## config.mk

```make
export PLATFORM = ihp-sg13g2
export DESIGN_NAME = rf_multiport_sb
export DESIGN_NICKNAME = d
export VERILOG_FILES = /design/src/rtl/rf_multiport_sb_pkg.sv /design/src/rtl/rf_multiport_sb_scoreboard.sv /design/src/rtl/rf_multiport_sb.sv
export SDC_FILE = /design/constraint.sdc
export NUM_CORES = 1
export LEC_CHECK = 0
export BUFFER_PORTS_ARGS = -buffer_cell sg13g2_buf_4
export CAP_MARGIN = 20
export CORE_ASPECT_RATIO = 0.7
export CORE_MARGIN = 17
export CORE_UTILIZATION = 50
export DETAILED_ROUTE_END_ITERATION = 16
export MAX_ROUTING_LAYER = Metal4
export PLACE_DENSITY = 0.73
export SLEW_MARGIN = 25
export SYNTH_ARGS = -nofsm -noshare
export SYNTH_HDL_FRONTEND = slang
export SYNTH_SLANG_ARGS = --single-unit
```

## constraint.sdc

```tcl
create_clock -name clk -period 1.3 [get_ports clk]
set_input_delay 0.065 -clock clk [delete_from_list [all_inputs] [get_ports clk]]
set_output_delay 0.065 -clock clk [all_outputs]
set_load 0.02 [all_outputs]
```

## src/rtl/rf_multiport_sb_pkg.sv

```systemverilog
// Shared definitions for the multiport register file: FSM encoding,
// default geometry and port-slicing helpers.
package rf_pkg;

    typedef enum logic {
        RF_CLEAR = 1'b0,
        RF_RUN   = 1'b1
    } rf_state_e;

    localparam int RF_AW_DEFAULT = 5;
    localparam int DEPTH         = 1 << RF_AW_DEFAULT;

    function automatic int rf_depth(input int aw);
        return 1 << aw;
    endfunction

    // Low bit of port k inside a flattened bus of w-bit fields.
    function automatic int slice_lo(input int k, input int w);
        return k * w;
    endfunction

endpackage

```

## src/rtl/rf_multiport_sb_scoreboard.sv

```systemverilog
// Pending-write scoreboard: one bit per register, set on issue, cleared on
// writeback, with a read-side bypass so a value being forwarded is not pending.
module rf_scoreboard
    import rf_pkg::*;
#(
    parameter int AW       = 5,
    parameter int NRD      = 2,
    parameter int ZERO_REG = 1
) (
    input  logic              clk,
    input  logic              rst,
    input  logic              run_i,
    input  logic              flush_i,
    input  logic              set_en_i,
    input  logic [AW-1:0]     set_addr_i,
    input  logic              clr_en_i,
    input  logic [AW-1:0]     clr_addr_i,
    input  logic [NRD*AW-1:0] rd_addr_i,
    output logic [NRD-1:0]    rd_pend_o,
    output logic              pend_any_o
);

    localparam int  SB_DEPTH = rf_depth(AW);
    localparam bit  HAS_ZERO = (ZERO_REG != 0);

    logic [SB_DEPTH-1:0] pend_q;
    logic [SB_DEPTH-1:0] pend_d;

    // Set is applied after clear so a new producer issued as the old one retires stays pending.
    always_comb begin
        pend_d = pend_q;
        if (run_i) begin
            if (flush_i) begin
                pend_d = '0;
            end else begin
                if (clr_en_i) pend_d[clr_addr_i] = 1'b0;
                if (set_en_i) pend_d[set_addr_i] = 1'b1;
            end
        end
        if (HAS_ZERO) pend_d[0] = 1'b0;
    end

    always_ff @(posedge clk or posedge rst) begin
        if (rst) pend_q <= '0;
        else     pend_q <= pend_d;
    end

    for (genvar k = 0; k < NRD; k++) begin : g_rd
        logic [AW-1:0] addr;
        assign addr         = rd_addr_i[slice_lo(k, AW) +: AW];
        assign rd_pend_o[k] = run_i & pend_q[addr] & ~(clr_en_i && (clr_addr_i == addr));
    end

    assign pend_any_o = |pend_q;

endmodule

```

## src/rtl/rf_multiport_sb.sv

```systemverilog
// Multiport register file with write-through reads, optional hardwired r0,
// pending-write scoreboard and a one-entry-per-cycle clear sweep.
module rf_multiport_sb
    import rf_pkg::*;
#(
    parameter int DW       = 32,
    parameter int AW       = 5,
    parameter int NRD      = 2,
    parameter int ZERO_REG = 1
) (
    input  logic              clk,
    input  logic              rst,
    input  logic              clr_req_i,
    output logic              busy_o,
    input  logic [NRD*AW-1:0] rd_addr_i,
    output logic [NRD*DW-1:0] rd_data_o,
    output logic [NRD-1:0]    rd_pend_o,
    input  logic              wr_en_i,
    input  logic [AW-1:0]     wr_addr_i,
    input  logic [DW-1:0]     wr_data_i,
    input  logic              iss_en_i,
    input  logic [AW-1:0]     iss_addr_i,
    output logic              pend_any_o
);

    localparam int            RF_DEPTH  = rf_depth(AW);
    localparam bit            HAS_ZERO  = (ZERO_REG != 0);
    localparam logic [AW-1:0] PTR_START = HAS_ZERO ? AW'(1) : '0;
    localparam logic [AW-1:0] PTR_LAST  = AW'(RF_DEPTH - 1);

    rf_state_e     state_q, state_d;
    logic [AW-1:0] ptr_q, ptr_d;
    logic [DW-1:0] mem_q [RF_DEPTH];
    logic          run;
    logic          clr_go;
    logic          mem_we;

    assign run    = (state_q == RF_RUN);
    assign clr_go = run && clr_req_i;
    assign mem_we = run && !clr_req_i && wr_en_i && !(HAS_ZERO && (wr_addr_i == '0));
    assign busy_o = !run;

    always_ff @(posedge clk or posedge rst) begin
        if (rst) begin
            state_q <= RF_CLEAR;
            ptr_q   <= PTR_START;
        end else begin
            state_q <= state_d;
            ptr_q   <= ptr_d;
        end
    end

    // The pointer stops at the last entry, so it never wraps.
    always_comb begin
        state_d = state_q;
        ptr_d   = ptr_q;
        case (state_q)
            RF_CLEAR: begin
                if (ptr_q == PTR_LAST) state_d = RF_RUN;
                else                   ptr_d   = ptr_q + AW'(1);
            end
            RF_RUN: begin
                if (clr_req_i) begin
                    state_d = RF_CLEAR;
                    ptr_d   = PTR_START;
                end
            end
            default: begin
                state_d = RF_CLEAR;
                ptr_d   = PTR_START;
            end
        endcase
    end

    // No reset on the array so it can map to distributed RAM; the sweep zeroes it instead.
    always_ff @(posedge clk) begin
        if (!run)        mem_q[ptr_q]     <= '0;
        else if (mem_we) mem_q[wr_addr_i] <= wr_data_i;
    end

    for (genvar k = 0; k < NRD; k++) begin : g_rd
        logic [AW-1:0] addr;
        logic [DW-1:0] data;
        assign addr = rd_addr_i[slice_lo(k, AW) +: AW];
        always_comb begin
            data = mem_q[addr];
            if (!run)                                    data = '0;
            else if (HAS_ZERO && (addr == '0))           data = '0;
            else if (wr_en_i && (wr_addr_i == addr))     data = wr_data_i;
        end
        assign rd_data_o[slice_lo(k, DW) +: DW] = data;
    end

    rf_scoreboard #(
        .AW       (AW),
        .NRD      (NRD),
        .ZERO_REG (ZERO_REG)
    ) u_sb (
        .clk        (clk),
        .rst        (rst),
        .run_i      (run),
        .flush_i    (clr_go),
        .set_en_i   (iss_en_i),
        .set_addr_i (iss_addr_i),
        .clr_en_i   (wr_en_i),
        .clr_addr_i (wr_addr_i),
        .rd_addr_i  (rd_addr_i),
        .rd_pend_o  (rd_pend_o),
        .pend_any_o (pend_any_o)
    );

endmodule
```

==> reports/results.ini, run 1 <==
[setup_path]
cp_num_cells=9
crit_chain=buf_2, mux4_1, a22oi_1, a221oi_1, buf_2, a21oi_2, o21ai_1, buf_4, buf_8
rr_worst_depth=13
cp_top_family=compound AO/OA/AOI/OAI gates
crit_start=mem_q[3][18]
required_ps=1240
path_buf_inv=4
r2r_end=mem_q[2][31]
arrival_ps=1810
cpPeakStageDelay_ps=210
cp-start-kind=register
endpoint_kind=output port
path_max_fanout=2
slowest_stage=o21ai_1
cpMostUsedCell=buf_2
timing_worst_setup_path_type=reg2out
reg2reg_slack_ps=-560
endpoint=rd_data_o[18]
r2r-start=run

[floorplanning]
die_width_microns=589
die_h_microns=423
io_pins=125
core_area_sq_um=214000
initial_core_util_pct=50.5
nWellTaps=0
dieArea_sq_um=249000
fp-row-count=102

[power]
vdd_drop_max_mv=18.3
leakagePower_uw=5.59
power_density_nw_per_um2=744

[routing]
dr.pass1.iters=6
drt_iter0_markers=5373
finalWirelength_microns=341000
vias_per_cell=7.21
antenna_left=0
wl_per_cell_microns=46.8
drcViolationCount=0
vias=52500

[timing]
fin_ws_ps=-580
drv_fanout=1
hold_violations=0
fin_crit_sh_pct=145
finClkSkew_ps=16.4
fmax_mhz=532
post-route-min-period_ps=1880
grt_setup_unrepaired=true
whs_ps=68.5
finalSetupTns_ps=-398800
max_slew.worst_pin.slew_ps=468
setup-violations-final=1111
slew_viol_final=0
max_slew_margin_pct=81.3

[finish]
fill_cells=8022
area_growth_pct=39.8
layout-drive-gt1-share_pct=23.9
final_nets=7328
antennaDiodeCount=0

[global_route]
grt_overflow=0
grt_max_degree=17
grt_use_total_pct=22.3
first_global_vias=49700
antenna_found_initial=0
grt_pass1_wl_microns=451000

[clock_tree]
cts_tree=done
cts_root_buf=buf_16
clock_path_buffers=4
clk_pin_slew_worst_paths_ps=30
cts_buffers=182
insertion_delay_ps=430
cts-htree-levels=5
clock-sinks=1061

[outcome]
violations=max-fanout violations, negative setup slack
outcome=finished, violations left

[hold_path]
worstHoldPathType=in2reg

[logic_synthesis]
synth_top_area_share_pct=48.2
synth_commonest_cells=dfrbpq_1, o21ai_1, nand2_1
synth_cell_type_count=37
yosys-top-cells-area=dfrbpq_1, mux4_1, mux2_1, o21ai_1, nand2_1
yosys_warnings=1
yosysMostFrequentCell=dfrbpq_1
synth_area_sq_um=108000
yosysSeqAreaShare_pct=48.2
synth_top_flop_cell=dfrbpq_1
synth_area_leader_cell=dfrbpq_1
postSynthCellCount=4965
ys_seq_elements=1061
syn_avg_cell_area_sq_um=21.7

[run]
cap_violations=0

[place]
portBuffers=124
hpwl_microns=240000
gp_congestion=0.653

repair_timing:
item,CTS,global route
pin swaps,114,113
setup endpoints to repair,1091,1117
endpoints found under the hold margin,742,0
gates resized for setup,548,471
setup buffers,142,108
hold buffers,46,0
gates cloned,0,0
per-layer routing:
metal   wire, microns  vias up  track usage (%)
Metal5              0        -                -
Metal4          30600        0            0.935
Metal3         159000     3703             28.5
Metal2         151000    25700             35.9
Metal1              -    23100                -
cell usage in the layout, fill, tap and decap left out, types with 8 or more instances in the layout:
| master | instances |
|---|---|
| dfrbpq_1 | 1032 |
| tiehi | 1024 |
| o21ai_1 | 742 |
| mux2_1 | 557 |
| mux4_1 | 490 |
| buf_16 | 480 |
| buf_1 | 473 |
| buf_8 | 431 |
| nand2_1 | 412 |
| nand2_2 | 242 |
| buf_2 | 239 |
| buf_4 | 217 |
| nand2b_1 | 104 |
| nor2_1 | 94 |
| a22oi_1 | 82 |
| nand3_1 | 77 |
| and2_1 | 77 |
| or2_1 | 64 |
| dlygate4sd3_1 | 46 |
| a21oi_1 | 44 |
| nor3_1 | 37 |
| a221oi_1 | 35 |
| inv_1 | 31 |
| dfrbpq_2 | 29 |
| a21oi_2 | 24 |
| a21o_1 | 22 |
| nor4_2 | 21 |
| nor2b_1 | 20 |
| or4_1 | 20 |
| and2_2 | 20 |
| nand4_1 | 15 |
| nor4_1 | 14 |
| nor2_2 | 11 |
| a21o_2 | 11 |
| xor2_1 | 8 |
cells by family (layout without fill, tap and decap cells):
kind of cell,count (synthesis),after routing,synth area share (%)
xor gates and xnor gates,12,12,0.161
DFF,1061,1061,48.2
muxes,1049,1049,26.7
buffers and inverters,631,1918,6.99
other,1,1024,0.00672
AOI/OAI and AO/OA,960,960,8.50
and+or+nand+nor,1251,1251,9.49
cell type report:
type,count,area (sq um),area share (%)
Sequential cell,1061,52000,34.5
Multi-Input combinational cell,3272,49800,33.0
Timing Repair Buffer,1698,32900,21.8
Clock buffer,188,8510,5.64
Tie cell,1024,7430,4.93
Inverter,32,180,0.119
worst min-delay path, cell delays in order:
cell     delay, ps
buf_4           90
nand2_2         60
buf_8          100
buf_16          70
o21ai_1         50
flip-flops by register name, summed over array words and instances, names as in the netlist:
name	count
run	1
ptr_q	5
mem_q	1024
u_sb.pend_q	31
where the power goes:
group | internal, uW | switching (uW)
registers | 50600 | 2820
clock network | 21000 | 10900
logic | 15400 | 11500
how the worst min path moves through the flow:
stage	slack [ps]	cells after the start	endpoint	startpoint
2_1_floorplan	230	2	ptr_q[4]	clr_req_i
5_1_grt	20	5	mem_q[24][2]	wr_data_i[2]
3_3_place_gp	280	1	mem_q[0][23]	mem_q[0][23]
4_1_cts	0.3	6	u_sb.pend_q[1]	wr_addr_i[2]
6_report	70	5	mem_q[24][2]	wr_data_i[2]
3_5_place_dp	280	1	mem_q[0][19]	mem_q[0][19]
metrics by stage:
step | instance area (sq um) | instances | setup slack, ps | util [%] | power (uW)
floorplan | 117000 | 5988 | -108 | - | 65000
global placement | 130000 | 6834 | -635 | 60.8 | 73100
detailed placement | 130000 | 6835 | -614 | 60.8 | 73700
CTS | 146000 | 7198 | -629 | 68.1 | 108000
global route | 151000 | 7275 | -751 | 70.5 | 114000
finish | 151000 | 7275 | -580 | 70.5 | 112000
No activity file was read; power rests on OpenSTA's default activity.
==> inputs of run 2 (changes only) <==
--- a/config.mk
+++ b/config.mk
@@ -7,12 +7,14 @@
 export LEC_CHECK = 0
 export BUFFER_PORTS_ARGS = -buffer_cell sg13g2_buf_4
 export CAP_MARGIN = 20
+export CELL_PAD_IN_SITES_DETAIL_PLACEMENT = 1
+export CELL_PAD_IN_SITES_GLOBAL_PLACEMENT = 1
 export CORE_ASPECT_RATIO = 0.7
 export CORE_MARGIN = 17
-export CORE_UTILIZATION = 50
+export CORE_UTILIZATION = 48
 export DETAILED_ROUTE_END_ITERATION = 16
 export MAX_ROUTING_LAYER = Metal4
-export PLACE_DENSITY = 0.73
+export PLACE_DENSITY_LB_ADDON = 0.1
 export SLEW_MARGIN = 25
 export SYNTH_ARGS = -nofsm -noshare
 export SYNTH_HDL_FRONTEND = slang
==> run 2 against run 1 <==
Effect of this change: largest cell class unchanged; the flow still finishes with violations (max-fanout violations, negative setup slack); worst hold slack improved by 82 ps; critical endpoint is now mem_q[12][0]; first-iteration DRC count is 28% lower; setup slack worse by 10 ps; combinational power grew 3%; cell area is 0.84% higher; critical path type is now reg2reg; non-clock buffer count up 37; global-route usage up 1.3 points; sequential share of layout area down 0.22 points; die area increased by 3.9%; count of clock-buffer cells in the layout is the same.
==> reports/results.ini, run 2 (synthesis results as in run 1) <==
[outcome]
outcome=finished, violations left
violations=max-fanout violations, negative setup slack

[power]
pwr-share-seq_pct=47.0  ; -0.6 points
p_clk_share_pct=28.3  ; about the same
leakagePower_uw=5.21  ; -6.8%
power_uw=114000  ; +1.1%
p_int_uw=87600  ; +0.69%
p_sw_uw=25900  ; +2.5%
combinationalPowerShare_pct=24.6  ; +0.6 points
p_sw_share_pct=22.8  ; +0.32 points
vdd_drop_max_mv=26.8  ; +46%
power_density_nw_per_um2=746  ; +0.26%

[setup_path]
endpoint_kind=register
endpoint=mem_q[12][0]
path_max_fanout=7  ; +5
r2r_end=mem_q[12][0]
r2r-start=run
required_ps=1600  ; +360 ps
timing_worst_setup_path_type=reg2reg
rr_worst_depth=13  ; unchanged
cp-start-kind=register
reg2reg_slack_ps=-590  ; -30 ps
crit_chain=nand3b_1, buf_8, buf_8, a21oi_2, buf_8, nand3_1, buf_1, a21o_2, buf_8, buf_16, buf_8, nand2_1, o21ai_1
cpMostUsedCell=buf_8
crit_start=run
cpPeakStageDelay_ps=190  ; -20 ps
arrival_ps=2190  ; +380 ps
slowest_stage=dfrbpq_2

[timing]
setup-violations-final=1122  ; +0.99%
grt_setup_unrepaired=true
slew_viol_final=0  ; unchanged
drv_fanout=1  ; unchanged
fin_crit_sh_pct=145  ; +0.80 points
max_slew.worst_pin.slew_ps=470  ; +2.23 ps
fmax_mhz=529  ; -0.55%
finClkSkew_ps=27.0  ; +10.7 ps
hold_violations=0  ; unchanged
max_slew_margin_pct=81.3  ; -0.089 points
finalSetupTns_ps=-459030  ; -60230 ps
fin_ws_ps=-590  ; -10.4 ps
post-route-min-period_ps=1890  ; +10.4 ps

[finish]
largest_reg_flops=1024  ; unchanged
layout-drive-gt1-share_pct=25.3  ; +1.4 points
top_register=mem_q
fill_cells=11800  ; +47%
layout_commonest_cell=tiehi
most-common-layout-cells=tiehi, dfrbpq_1, o21ai_1, mux2_1, buf_16
final_nets=7365  ; +0.50%
area_growth_pct=40.9
fin_util_pct=68.3  ; -2.2 points
largestRegisters=mem_q (1024), u_sb.pend_q (31), ptr_q (5)
antennaDiodeCount=0  ; unchanged

[routing]
drcViolationCount=0  ; unchanged
dr.pass1.iters=5  ; -1
finalWirelength_microns=365000  ; +7.2%
drt_iter0_markers=3888  ; -28%
wl_per_cell_microns=49.9  ; +6.7%
antenna_left=0  ; unchanged
vias=50500  ; -3.8%
vias_per_cell=6.90  ; -4.2%

[clock_tree]
cts_tree=done
clock-sinks=1061  ; unchanged
clock_path_buffers=4  ; unchanged
insertion_delay_ps=450  ; +20 ps
cts-htree-levels=5  ; unchanged
cts_root_buf=buf_16
cts_buffers=182  ; unchanged
clk_pin_slew_worst_paths_ps=30  ; about the same

[floorplanning]
io_pins=125  ; unchanged
fp-row-count=104  ; +2.0%
initial_core_util_pct=48.5  ; -2.0 points
core_area_sq_um=223000  ; +4.1%
nWellTaps=0  ; unchanged
die_h_microns=431  ; +1.9%
die_width_microns=601  ; +1.9%
dieArea_sq_um=259000  ; +3.9%

[global_route]
grt_pass1_wl_microns=487000  ; +8.0%
grt_overflow=0  ; unchanged
grt_use_total_pct=23.6  ; +1.3 points
first_global_vias=51500  ; +3.6%
grt_max_degree=17  ; unchanged
antenna_found_initial=1  ; +1

[hold_path]
worstHoldPathType=in2reg

[place]
portBuffers=124  ; unchanged
hpwl_microns=267000  ; +11%
post-place-ws_ps=-734  ; -120 ps
gp_congestion=0.634  ; -2.8%

[run]
cap_violations=0  ; unchanged

-- run 2: cell types whose count changed in the layout (fill, tap and decap cells not counted), moves of 10 or more --
cell and change:
dfrbpq_1 -53, buf_16 +15, buf_4 +13, a21oi_2 +10, a21oi_1 -10, dfrbpq_2 +53
-- run 2: power by group through the flow --
stage | combinational, uW | clock, uW | sequential (uW)
final | 27900 | 32200 | 53400
after CTS | 24700 | 31800 | 53200
after detailed placement | 21100 | 0 | 53500
after global routing | 29000 | 33200 | 53700
after floorplan | 12700 | 0 | 52300
after global placement | 20700 | 0 | 53300
-- run 2: layer usage --
metal	vias to the layer above	wire [microns]	track usage (%)
Metal5	-	0	-
Metal4	0	20600	0.664
Metal3	2073	172000	29.8
Metal2	25200	172000	38.7
Metal1	23200	-	-
-- run 2: area by class of cell --
type / count / area, sq um / area share (%)
clock buffers: 188 / 8510 / 5.59
flip-flops and latches: 1061 / 52100 / 34.3
tie cells: 1024 / 7430 / 4.89
repair buffers: 1735 / 34000 / 22.3
multi-input cells: 3272 / 49900 / 32.8
inverters: 32 / 187 / 0.123
-- run 2: what timing repair did --
item	4_1_cts	5_1_grt
pin swaps	157	112
hold buffers	46	0
setup endpoints to repair	1110	1126
endpoints found under the hold margin	843	0
setup buffers	145	93
gates resized for setup	684	438
-- run 2: per-stage QoR --
step	cells	instance area (sq um)	hold WS (ps)
final	7312	152000	150
after global placement	6872	131000	275
after detailed placement	6873	131000	280
after floorplan	5988	117000	235
after global routing	7312	152000	42.7
after CTS	7240	147000	14.4
-- run 2: worst min path at each step --
stage	slack [ps]	depth (start not counted)	endpoint	start
floorplan	230	2	ptr_q[4]	clr_req_i
global placement	280	1	mem_q[0][19]	mem_q[0][19]
detailed placement	280	1	mem_q[0][24]	mem_q[0][24]
CTS	10	6	u_sb.pend_q[3]	wr_addr_i[4]
global route	40	6	u_sb.pend_q[3]	wr_addr_i[4]
finish	150	6	u_sb.pend_q[1]	wr_addr_i[4]
-- run 2: worst max-delay path: cells and delay by family, from the launching register on --
family | cells | cell delay, ps
buf+inv | 7 | 760
flops | 1 | 190
simple gates | 3 | 380
compound gates | 3 | 400
==> inputs of run 3 (changes only) <==
--- a/config.mk
+++ b/config.mk
@@ -15,6 +15,7 @@
 export DETAILED_ROUTE_END_ITERATION = 16
 export MAX_ROUTING_LAYER = Metal4
 export PLACE_DENSITY_LB_ADDON = 0.1
+export REMOVE_ABC_BUFFERS = 1
 export SLEW_MARGIN = 25
 export SYNTH_ARGS = -nofsm -noshare
 export SYNTH_HDL_FRONTEND = slang
==> run 3 against run 2 <==
Effect of this change: wire length is 7.1% lower; critical path type unchanged; largest cell class unchanged; sequential power hardly changed; the flow still finishes with violations (max-fanout violations, negative setup slack); clock power hardly changed.
==> reports/results.ini, run 3 (synthesis results as in run 1) <==
[timing]
fin_ws_ps=-714  ; -124 ps
fin_crit_sh_pct=155  ; +9.6 points
fmax_mhz=496  ; -6.2%
drv_fanout=1  ; unchanged
post-route-min-period_ps=2010  ; +124 ps
grt_setup_unrepaired=true
setup-violations-final=1123  ; +0.089%
max_slew_margin_pct=84.8  ; +3.6 points
hold_violations=0  ; unchanged
max_slew.worst_pin.slew_ps=381  ; -89.3 ps
slew_viol_final=0  ; unchanged
finClkSkew_ps=19.5  ; -7.55 ps

[setup_path]
cp-start-kind=register
arrival_ps=2270  ; +80 ps
endpoint_kind=register
required_ps=1560  ; -40 ps
r2r-start=run
crit_start=run
path_max_fanout=8  ; +1
cp_num_cells=15  ; +2
r2r_end=mem_q[18][30]
path_buf_inv=10  ; +3
timing_worst_setup_path_type=reg2reg
rr_worst_depth=15  ; +2
cp_top_family=buffers and inverters
slowest_stage=dfrbpq_2
cpMostUsedCell=buf_16
endpoint=mem_q[18][30]
reg2reg_slack_ps=-710  ; -120 ps
cpPeakStageDelay_ps=200  ; about the same
crit_chain=buf_1, nand3b_1, buf_4, buf_16, buf_16, buf_8, nor3_2, a21o_1, buf_2, buf_1, nand3b_1, buf_8, buf_16, buf_16, o21ai_1

[finish]
layout-drive-gt1-share_pct=22.5  ; -2.7 points
largestRegisters=mem_q (1024), u_sb.pend_q (31), ptr_q (5)
antennaDiodeCount=0  ; unchanged
fin_util_pct=67.2  ; -1.1 points
most-common-layout-cells=dfrbpq_1, tiehi, o21ai_1, mux2_1, mux4_1
top_register=mem_q
area_growth_pct=38.6
final_nets=7201  ; -2.2%
largest_reg_flops=1024  ; unchanged
layout_commonest_cell=dfrbpq_1

[power]
leakagePower_uw=5.33  ; +2.4%
p_int_uw=87000  ; -0.73%
pwr-share-seq_pct=47.5  ; +0.5 points
power_density_nw_per_um2=750  ; +0.50%
vdd_drop_max_mv=25.7  ; -4.4%
p_sw_share_pct=22.5  ; -0.34 points
p_clk_share_pct=28.6  ; +0.3 points
p_sw_uw=25200  ; -2.7%
combinationalPowerShare_pct=23.9  ; -0.7 points
power_uw=112000  ; -1.2%

[floorplanning]
dieArea_sq_um=259000  ; unchanged
core_area_sq_um=223000  ; unchanged
nWellTaps=0  ; unchanged
die_width_microns=601  ; unchanged
initial_core_util_pct=48.5  ; unchanged
fp-row-count=104  ; unchanged
io_pins=125  ; unchanged
die_h_microns=431  ; unchanged

[place]
gp_congestion=0.606  ; -4.4%
hpwl_microns=248000  ; -7.0%
portBuffers=124  ; unchanged

[global_route]
grt_max_degree=17  ; unchanged
grt_use_total_pct=21.7  ; -1.9 points
antenna_found_initial=0  ; -1
grt_pass1_wl_microns=454000  ; -6.9%
first_global_vias=50000  ; -2.9%
grt_overflow=0  ; unchanged

[hold_path]
min_path_cells=6  ; unchanged
worstHoldPathType=in2reg

[routing]
wl_per_cell_microns=47.5  ; -5.0%
dr.pass1.iters=5  ; unchanged
finalWirelength_microns=339000  ; -7.1%
drcViolationCount=0  ; unchanged
antenna_left=0  ; unchanged
drt_iter0_markers=3560  ; -8.4%
vias=48500  ; -3.9%
vias_per_cell=6.79  ; -1.7%

[clock_tree]
cts_buffers=182  ; unchanged
cts-htree-levels=5  ; unchanged
insertion_delay_ps=440  ; about the same
clk_pin_slew_worst_paths_ps=30  ; about the same
cts_root_buf=buf_16
clock-sinks=1061  ; unchanged
clock_path_buffers=4  ; unchanged
cts_tree=done

[outcome]
violations=max-fanout violations, negative setup slack
outcome=finished, violations left

[run]
cap_violations=0  ; unchanged

run 3: cell types whose count changed in the layout (fill, tap and decap cells not counted), sizes merged:
cell,before,now
buf,1877,1713
run 3: worst min-delay path by stage:
stage                       startpoint               to  slack, ps
after detailed placement  mem_q[0][23]     mem_q[0][23]        280
after global placement     mem_q[0][0]      mem_q[0][0]        280
after floorplan              clr_req_i         ptr_q[4]        140
after global routing      wr_addr_i[2]   u_sb.pend_q[1]         60
after CTS                 wr_addr_i[0]  u_sb.pend_q[31]          2
final                     wr_addr_i[2]   u_sb.pend_q[1]        120
run 3: through the flow:
stage / worst slack [ps] / hold WS (ps) / cells / instance area [sq um] / TNS, ps
after floorplan: -2180 / 139 / 5389 / 108000 / -1301090
after global placement: -685 / 278 / 6736 / 129000 / -258510
after detailed placement: -733 / 278 / 6737 / 129000 / -301540
after CTS: -748 / 1.81 / 7047 / 143000 / -386500
after global routing: -870 / 55.7 / 7148 / 150000 / -557240
final: -714 / 116 / 7148 / 150000 / -494560
run 3: worst min-delay path: stages:
cell and delay, ps:
buf_4 80, nor3_2 40, buf_1 120, nand2_1 60
nand3_1 90, o21ai_1 40
run 3: routing by layer:
layer | share of wire (%) | up-vias | GRT usage, % | wire length (microns)
Metal4 | 4.7 | 0 | 0.584 | 16000
Metal3 | 47 | 1674 | 27.4 | 158000
Metal1 | - | 22900 | - | -
Metal5 | 0 | - | - | 0
Metal2 | 49 | 24000 | 35.5 | 165000
run 3: power by group through the flow:
stage | registers, uW | clock network [uW] | logic [uW]
final | 53300 | 32000 | 26900
after global routing | 53600 | 33200 | 28000
after CTS | 53100 | 31800 | 23400
after detailed placement | 53400 | 0 | 20400
after global placement | 53200 | 0 | 20100
after floorplan | 52300 | 0 | 9810
run 3: area by class of cell:
class	instances	area [sq um]
clock buffer	188	8510
multi-input combinational	3272	49500
fill	11900	73100
timing repair buffer	1571	31900
sequential	1061	52000
inverter	32	187
tie	1024	7430
run 3: what timing repair did:
| item | CTS | global route |
|---|---|---|
| setup buffers | 80 | 123 |
| endpoints found under the setup margin | 1120 | 1123 |
| hold endpoints to repair | 939 | 0 |
| hold buffers | 46 | 0 |
| resized for setup | 448 | 539 |
| pin swaps | 123 | 150 |
